## src/rtl/gpio_pkg.sv

```systemverilog
// Shared register map for the memory-mapped GPIO port bank.
package gpio_pkg;

  typedef logic [3:0] gpio_addr_t;

  localparam int GPIO_BUS_W = 32;

  localparam gpio_addr_t GPIO_OUT  = 4'd0;
  localparam gpio_addr_t GPIO_SET  = 4'd1;
  localparam gpio_addr_t GPIO_CLR  = 4'd2;
  localparam gpio_addr_t GPIO_TGL  = 4'd3;
  localparam gpio_addr_t GPIO_DIR  = 4'd4;
  localparam gpio_addr_t GPIO_IN   = 4'd5;
  localparam gpio_addr_t GPIO_RISE = 4'd6;
  localparam gpio_addr_t GPIO_FALL = 4'd7;
  localparam gpio_addr_t GPIO_STAT = 4'd8;
  localparam gpio_addr_t GPIO_MASK = 4'd9;

endpackage

```

## src/rtl/gpio_sync_edge.sv

```systemverilog
// Pad input synchroniser with a trailing history flop; the only logic that sees raw pin_in.
module gpio_sync_edge #(
  parameter int WIDTH       = 8,
  parameter int SYNC_STAGES = 2
) (
  input  logic             clk_48mhz,
  input  logic             reset,
  input  logic [WIDTH-1:0] pin_in,
  output logic [WIDTH-1:0] sync_q,
  output logic [WIDTH-1:0] rise_q,
  output logic [WIDTH-1:0] fall_q
);

  logic [SYNC_STAGES-1:0][WIDTH-1:0] chain_reg;
  logic [WIDTH-1:0]                  prev_reg;

  always_ff @(posedge clk_48mhz or posedge reset) begin
    if (reset) begin
      chain_reg <= '0;
      prev_reg  <= '0;
    end else begin
      chain_reg <= {chain_reg[SYNC_STAGES-2:0], pin_in};
      prev_reg  <= chain_reg[SYNC_STAGES-1];
    end
  end

  assign sync_q = chain_reg[SYNC_STAGES-1];

  // Edges are decoded straight from flop outputs so STAT can capture them on the next clock.
  genvar gi;
  generate
    for (gi = 0; gi < WIDTH; gi++) begin : g_edge
      assign rise_q[gi] =  sync_q[gi] & ~prev_reg[gi];
      assign fall_q[gi] = ~sync_q[gi] &  prev_reg[gi];
    end
  endgenerate

endmodule

```

## src/rtl/gpio_port_bank.sv

```systemverilog
// Memory-mapped GPIO port: output/direction registers, atomic bit ops, edge-detect interrupts.
module gpio_port_bank
  import gpio_pkg::*;
#(
  parameter int               WIDTH       = 8,
  parameter int               SYNC_STAGES = 2,
  parameter logic [WIDTH-1:0] RESET_OUT   = '0,
  parameter logic [WIDTH-1:0] RESET_DIR   = '1
) (
  input  logic                  clk_48mhz,
  input  logic                  reset,
  input  gpio_addr_t            addr,
  input  logic                  wr_en,
  input  logic                  rd_en,
  input  logic [GPIO_BUS_W-1:0] wr_data,
  output logic [GPIO_BUS_W-1:0] rd_data,
  output logic                  rd_valid,
  input  logic [WIDTH-1:0]      pin_in,
  output logic [WIDTH-1:0]      pin_out,
  output logic [WIDTH-1:0]      pin_oe,
  output logic                  irq
);

  logic [WIDTH-1:0] out_reg, out_next;
  logic [WIDTH-1:0] dir_reg, dir_next;
  logic [WIDTH-1:0] rise_en_reg, rise_en_next;
  logic [WIDTH-1:0] fall_en_reg, fall_en_next;
  logic [WIDTH-1:0] mask_reg, mask_next;
  logic [WIDTH-1:0] stat_reg, stat_next;
  logic [WIDTH-1:0] sync_q, rise_q, fall_q;
  logic [WIDTH-1:0] wd, w1c, edge_hit;
  logic [GPIO_BUS_W-1:0] rd_mux, rd_data_reg;
  logic rd_valid_reg, irq_reg;

  gpio_sync_edge #(
    .WIDTH       (WIDTH),
    .SYNC_STAGES (SYNC_STAGES)
  ) u_sync_edge (
    .clk_48mhz (clk_48mhz),
    .reset     (reset),
    .pin_in    (pin_in),
    .sync_q    (sync_q),
    .rise_q    (rise_q),
    .fall_q    (fall_q)
  );

  assign wd = wr_data[WIDTH-1:0];

  generate
    if (WIDTH < GPIO_BUS_W) begin : g_drop_hi
      logic unused_wr_hi;
      assign unused_wr_hi = ^wr_data[GPIO_BUS_W-1:WIDTH];
    end
  endgenerate

  always_comb begin
    out_next     = out_reg;
    dir_next     = dir_reg;
    rise_en_next = rise_en_reg;
    fall_en_next = fall_en_reg;
    mask_next    = mask_reg;
    if (wr_en) begin
      case (addr)
        GPIO_OUT:  out_next     = wd;
        GPIO_SET:  out_next     = out_reg | wd;
        GPIO_CLR:  out_next     = out_reg & ~wd;
        GPIO_TGL:  out_next     = out_reg ^ wd;
        GPIO_DIR:  dir_next     = wd;
        GPIO_RISE: rise_en_next = wd;
        GPIO_FALL: fall_en_next = wd;
        GPIO_MASK: mask_next    = wd;
        default:   ;
      endcase
    end
  end

  assign w1c = (wr_en && addr == GPIO_STAT) ? wd : '0;

  // A fresh edge overrides a simultaneous write-one-to-clear on the same bit.
  genvar gi;
  generate
    for (gi = 0; gi < WIDTH; gi++) begin : g_stat
      assign edge_hit[gi]  = (rise_q[gi] & rise_en_reg[gi]) | (fall_q[gi] & fall_en_reg[gi]);
      assign stat_next[gi] = edge_hit[gi] | (stat_reg[gi] & ~w1c[gi]);
    end
  endgenerate

  always_comb begin
    rd_mux = '0;
    case (addr)
      GPIO_OUT:  rd_mux[WIDTH-1:0] = out_reg;
      GPIO_DIR:  rd_mux[WIDTH-1:0] = dir_reg;
      GPIO_IN:   rd_mux[WIDTH-1:0] = sync_q;
      GPIO_RISE: rd_mux[WIDTH-1:0] = rise_en_reg;
      GPIO_FALL: rd_mux[WIDTH-1:0] = fall_en_reg;
      GPIO_STAT: rd_mux[WIDTH-1:0] = stat_reg;
      GPIO_MASK: rd_mux[WIDTH-1:0] = mask_reg;
      default:   rd_mux = '0;
    endcase
  end

  always_ff @(posedge clk_48mhz or posedge reset) begin
    if (reset) begin
      out_reg      <= RESET_OUT;
      dir_reg      <= RESET_DIR;
      rise_en_reg  <= '0;
      fall_en_reg  <= '0;
      mask_reg     <= '0;
      stat_reg     <= '0;
      rd_data_reg  <= '0;
      rd_valid_reg <= 1'b0;
      irq_reg      <= 1'b0;
    end else begin
      out_reg      <= out_next;
      dir_reg      <= dir_next;
      rise_en_reg  <= rise_en_next;
      fall_en_reg  <= fall_en_next;
      mask_reg     <= mask_next;
      stat_reg     <= stat_next;
      rd_valid_reg <= rd_en;
      irq_reg      <= |(stat_reg & mask_reg);
      if (rd_en) begin
        rd_data_reg <= rd_mux;
      end
    end
  end

  assign pin_out  = out_reg;
  assign pin_oe   = dir_reg;
  assign rd_data  = rd_data_reg;
  assign rd_valid = rd_valid_reg;
  assign irq      = irq_reg;

endmodule

```

## config.mk

```make
export PLATFORM = ihp-sg13g2
export DESIGN_NAME = gpio_port_bank
export DESIGN_NICKNAME = d
export VERILOG_FILES = /design/src/rtl/gpio_pkg.sv /design/src/rtl/gpio_sync_edge.sv /design/src/rtl/gpio_port_bank.sv
export SDC_FILE = /design/constraint.sdc
export NUM_CORES = 1
export LEC_CHECK = 0
export BUFFER_PORTS_ARGS = -buffer_cell sg13g2_buf_2
export CAP_MARGIN = 25
export CORE_UTILIZATION = 45
export CTS_CLUSTER_SIZE = 4
export DETAILED_ROUTE_END_ITERATION = 7
export PLACE_DENSITY = 0.7
export SLEW_MARGIN = 20
export SYNTH_ARGS = -nofsm -noshare
export SYNTH_HDL_FRONTEND = slang
export SYNTH_HIERARCHICAL = 1
export SYNTH_SLANG_ARGS = --single-unit
```

## constraint.sdc

```tcl
create_clock -name clk_48mhz -period 2.8 [get_ports clk_48mhz]
set_clock_uncertainty 0.15 [all_clocks]
set_input_delay 0.28 -clock clk_48mhz [delete_from_list [all_inputs] [get_ports clk_48mhz]]
set_output_delay 0.28 -clock clk_48mhz [all_outputs]
set_load 0.02 [all_outputs]
```

# Word level (Yosys, flattened, before mapping)
# Cells that the tools add are included.
# op_classes
n_addsub	0
mul	0
n_div	0
n_lt_le_gt_ge	0
n_eq_ne	9
shifts	0
muxes	3
bitwise_logic	85
n_reduce_logical	9
# op_table
operator	count
$pmux W8 S7	1
$and A1 B1 Y1	40
$pmux W8 S4	1
$not A1 Y1	24
$and A8 B8 Y8	2
$eq A4 B3 Y1 const B	4
$or A1 B1 Y1	16
$reduce_and A2 Y1	5
$eq A4 B2 Y1 const B	2
$eq A4 B4 Y1 const B	2
$mux W8	1
$not A8 Y8	1
$or A8 B8 Y8	1
$reduce_or A8 Y1	1
$xor A8 B8 Y8	1
$eq A4 B1 Y1 const B	1
$logic_not A4 Y1	1
$reduce_bool A4 Y1	1
$logic_and A1 B1 Y1	1
# word_totals
regBits	82
latch_bits	0
ram_bits	0
mem_bits_ro	0
inputBits	48
output_inout_bits	50
wordCells	118
memories	0

# Longest topological paths before layout
# depth
word_depth	6
depth_mapped	7
ltp_nobuf	5

# Hierarchy
# The synthesis kept the hierarchy.
# by_module_without_submodules
module	n_inst	cells_per_inst	area_each_um2	seq_area_each_um2
gpio_port_bank	1	343	5703.9	2841.4
gpio_sync_edge	1	49	1384.4	1175.7

# Worst setup path after synthesis
# No wires, ideal clock.
# synth_timing
path_type	input -> register
startpoint	input port addr[3]
endpoint	register rise_en_reg[4]
setup_time_ns	0.122
arrival_ns	0.945
t_required_ns	2.528
slack_ns	1.583
stages	6
n_path_buf	2
cell_sequence	buf_16 -> nand3b_1 -> nor2_2 -> and2_2 -> buf_8 -> mux2_1
# synth_via
elab_chain_len	2
# synth_lines
element	line	rtl
from (decl)	gpio_port_bank.sv:12	input gpio_addr_t addr,
$eq A4 B3 Y1	gpio_port_bank.sv:63	case (addr)
$reduce_and A2 Y1 (no line)	--	
to (signal assigned)	gpio_port_bank.sv:116	rise_en_reg <= rise_en_next;
to (decl)	gpio_port_bank.sv:26	logic [WIDTH-1:0] rise_en_reg, rise_en_next;
# Every way passes these cells.
# A chain may end at the register's enable or synchronous reset.

# Worst setup path after layout
# layout_timing
startpoint	input port addr[0]
endpoint	register rd_data_reg[2] (netlist: rd_data[2])
# layout_via
elab_chain_len	2
elab_cells_between_ends	8
cone_classes	eq/ne (6); mux (1); reduce/logical (1)
# layout_lines
element	line	rtl
$eq A4 B4 Y1 (tied with other cells)	gpio_port_bank.sv:90	case (addr)
$pmux W8 S7 (*)	gpio_port_bank.sv:90	
to (signal assigned)	gpio_port_bank.sv:123	rd_data_reg <= rd_mux;
to (decl)	gpio_port_bank.sv:32	logic [GPIO_BUS_W-1:0] rd_mux, rd_data_reg;
# Mark *: on every way between the ends. The rest lies on a longest branch, timed or not.

==> key figures <==
Run status
  – Status: complete, but fails checks
  – Violated checks: fanout limit

GRT
  – Initial antenna violation count: 0
  – Global-route wire length before repair: 19900 µm
  – Final global-route overflow total: 0
  – Total track usage: 6.86%
  – Largest net degree at the start of global routing: 17
  – Number of global-route vias before repair: 3021

Layout
  – Area growth, synth to finish: 14.5%
  – Design Area, Final: 0.00812 mm²
  – Multi-input gate area: 0.00241 mm²
  – Final nets: 524
  – Post-route insts no fill: 488
  – Fillers: 836
  – Diode count: 0
  – Share of cells above drive strength 1: 14.8%
  – FF+latch area: 0.00402 mm²

Worst setup path
  – WP data required: 2.86 ns
  – Startpoint types: primary input
  – Setup crit end kind: flip-flop
  – Data arrival time of the worst path: 1.47 ns
  – Cells on worst reg2reg path: 4
  – Critical path class: primary input to flip-flop
  – Worst-path fanout max: 8

Synthesis
  – Register bit total from synthesis: 82
  – Post-synthesis simple-gate area fraction: 13.3%
  – Xor/xnor share of the synthesized area: 0%
  – Mux contribution to synthesized area: 8.70%
  – Ys flop type: dfrbpq_1
  – Ranking of synthesized cells by area: dfrbpq_1 57%, mux2_1 8.7%, o21ai_1 5.9%, nand2_1 3.7%, buf_1 3.6%
  – Top-count cell post-synth: dfrbpq_1
  – Seq/Total Area, Yosys: 56.7%
  – Most frequent cells after synthesis: 82 x dfrbpq_1, 46 x o21ai_1, 36 x nand2_1
  – YS warnings: 4
  – Area of the mapped netlist: 0.00709 mm²
  – Top-area cell type share of the netlist area: 56.7%
  – Compound-gate portion of the synthesized area: 12.0%
  – Dominant cell type by area after synthesis: dfrbpq_1
  – Largest family of logic cells by synthesized area: simple AND/OR/NAND/NOR gates
  – Unique masters post-synth: 28
  – Cell count after synthesis: 392
  – Avg Synthesized Cell Area: 18.1 µm²

Floorplan
  – IO Count: 98
  – Starting Density: 47.0%
  – Tap Cells: 0
  – Chip Width: 161 µm
  – Die ar.: 0.0258 mm²
  – Core Area: 0.0151 mm²
  – Num rows: 32
  – Die Span Y: 161 µm

STA
  – Tmin final: 1.42 ns
  – Setup TNS: 0 ns
  – Min Hold Slack: 0.0206 ns
  – Max-fanout violation count: 1
  – Worst slew pin tran: 0.424 ns
  – Slew Limit Fails: 0
  – # setup viols final: 0
  – RSZ-0062 raised after global routing: no
  – F_max: 707 MHz
  – Slew margin rel.: 83.1%
  – Tcrit/Tclk final: 50.5%
  – Final hold violation count: 0

Clock tree
  – CTS resizes: 0
  – CTS H-tree lvls: 4
  – CTS tree: built
  – Total CTS buffers: 17
  – Worst-path clk slew: 0.03 ns
  – Worst-Skew Late Latency: 0.33 ns
  – CTS Buffer Depth: 2
  – Sink Count: 82
  – Root buffer cell: buf_4

Detailed routing
  – Vias post-DR: 2889
  – DRC: 0
  – Initial DRC Count: 195
  – Vias/cell: 5.92
  – DRT Wirelength: 12800 µm
  – Routed Antenna Nets: 0
  – Drt first pass iters: 4
  – Routed len/inst: 26.1 µm

Power and ir drop
  – Leak: 0.486 µW
  – Worst vdd ir: 6.56 mV
  – Total power: 2960 µW
  – Pwr/cell area: 365 mW/mm²

Hold path
  – Worst hold path type: primary input to flip-flop
  – WHS Path Cells: 2

Place
  – Buffers on Ports: 49
  – Placed cell area: 0.00740 mm²
  – Cells after DPL: 442
  – DP HPWL: 9750 µm
  – Placer Congestion: 0.531

Flow run
  – Max-cap viol count: 0
[cell usage in the layout, fill, tap and decap left out]
cell / count
nand3_1: 16
and3_1: 2
a22oi_1: 16
mux2_1: 34
dlygate4sd3_1: 15
o21ai_1: 46
buf_1: 28
buf_2: 49
nor2_1: 13
nand2_1: 36
inv_1: 41
and2_1: 7
buf_4: 1
or2_1: 1
nor2_2: 1
and2_2: 1
buf_8: 16
nand4_1: 1
nor2b_2: 3
a21oi_1: 19
nand3b_1: 2
tielo: 24
nor4_1: 1
nand2b_1: 2
inv_2: 1
nor2b_1: 24
dfrbpq_1: 82
a221oi_1: 6
[per-layer routing]
metal | vias to the layer above | GRT usage [%] | wire (µm)
Metal1 | 1520 | - | -
Metal2 | 1295 | 17.0 | 6310
Metal3 | 71 | 11.1 | 5900
Metal4 | 3 | 0.0527 | 501
Metal5 | - | 0 | 47
[worst max-delay path, stage by stage]
cell,delay (ns)
buf_2,0.10
buf_1,0.18
buf_1,0.18
buf_1,0.18
buf_1,0.16
o21ai_1,0.09
a221oi_1,0.20
a21oi_1,0.10
[cell families after synthesis]
| family | Yosys count |
|---|---|
| other cells | 1 |
| simple gates | 110 |
| buf+inv | 78 |
| mux | 34 |
| compound gates | 87 |
| flops | 82 |
[per-stage QoR]
stage	utilization [%]	setup slack, ns
2_1_floorplan	-	1.15
3_3_place_gp	49.0	1.07
3_5_place_dp	49.0	1.05
4_1_cts	53.7	1.40
5_1_grt	53.8	1.28
6_report	53.8	1.38
[power breakdown]
group	internal [µW]	switching [µW]
logic	162	184
registers	1770	87.6
clock network	446	312
[worst paths after layout]
check	from	to	slack, ns
worst max-delay path	addr[0]	rd_data[2]	1.38
worst min register to register	u_sync_edge/chain_reg[7]	u_sync_edge/sync_q[7]	0.04
max in group asynchronous	reset	pin_out[6]	1.80
worst max register to register	pin_out[2]	rd_data[2]	1.81
min in group asynchronous	reset	fall_en_reg[2]	0.08
worst min-delay path	wr_data[5]	pin_oe[5]	0.02
[area by class of cell]
type,count,area share [%]
multi-input cells,231,29.7
tie cells,24,2.15
clock inverters,14,0.939
repair buffers,92,11.0
clock buffers,17,4.83
flip-flops and latches,82,49.5
inverters,28,1.90
[repair_timing]
item	in CTS	in global routing
hold buffers	14	1
setup buffers	0	0
endpoints found under the setup margin	0	0
hold endpoints to repair	15	1
(Power assumes the default switching activity.)
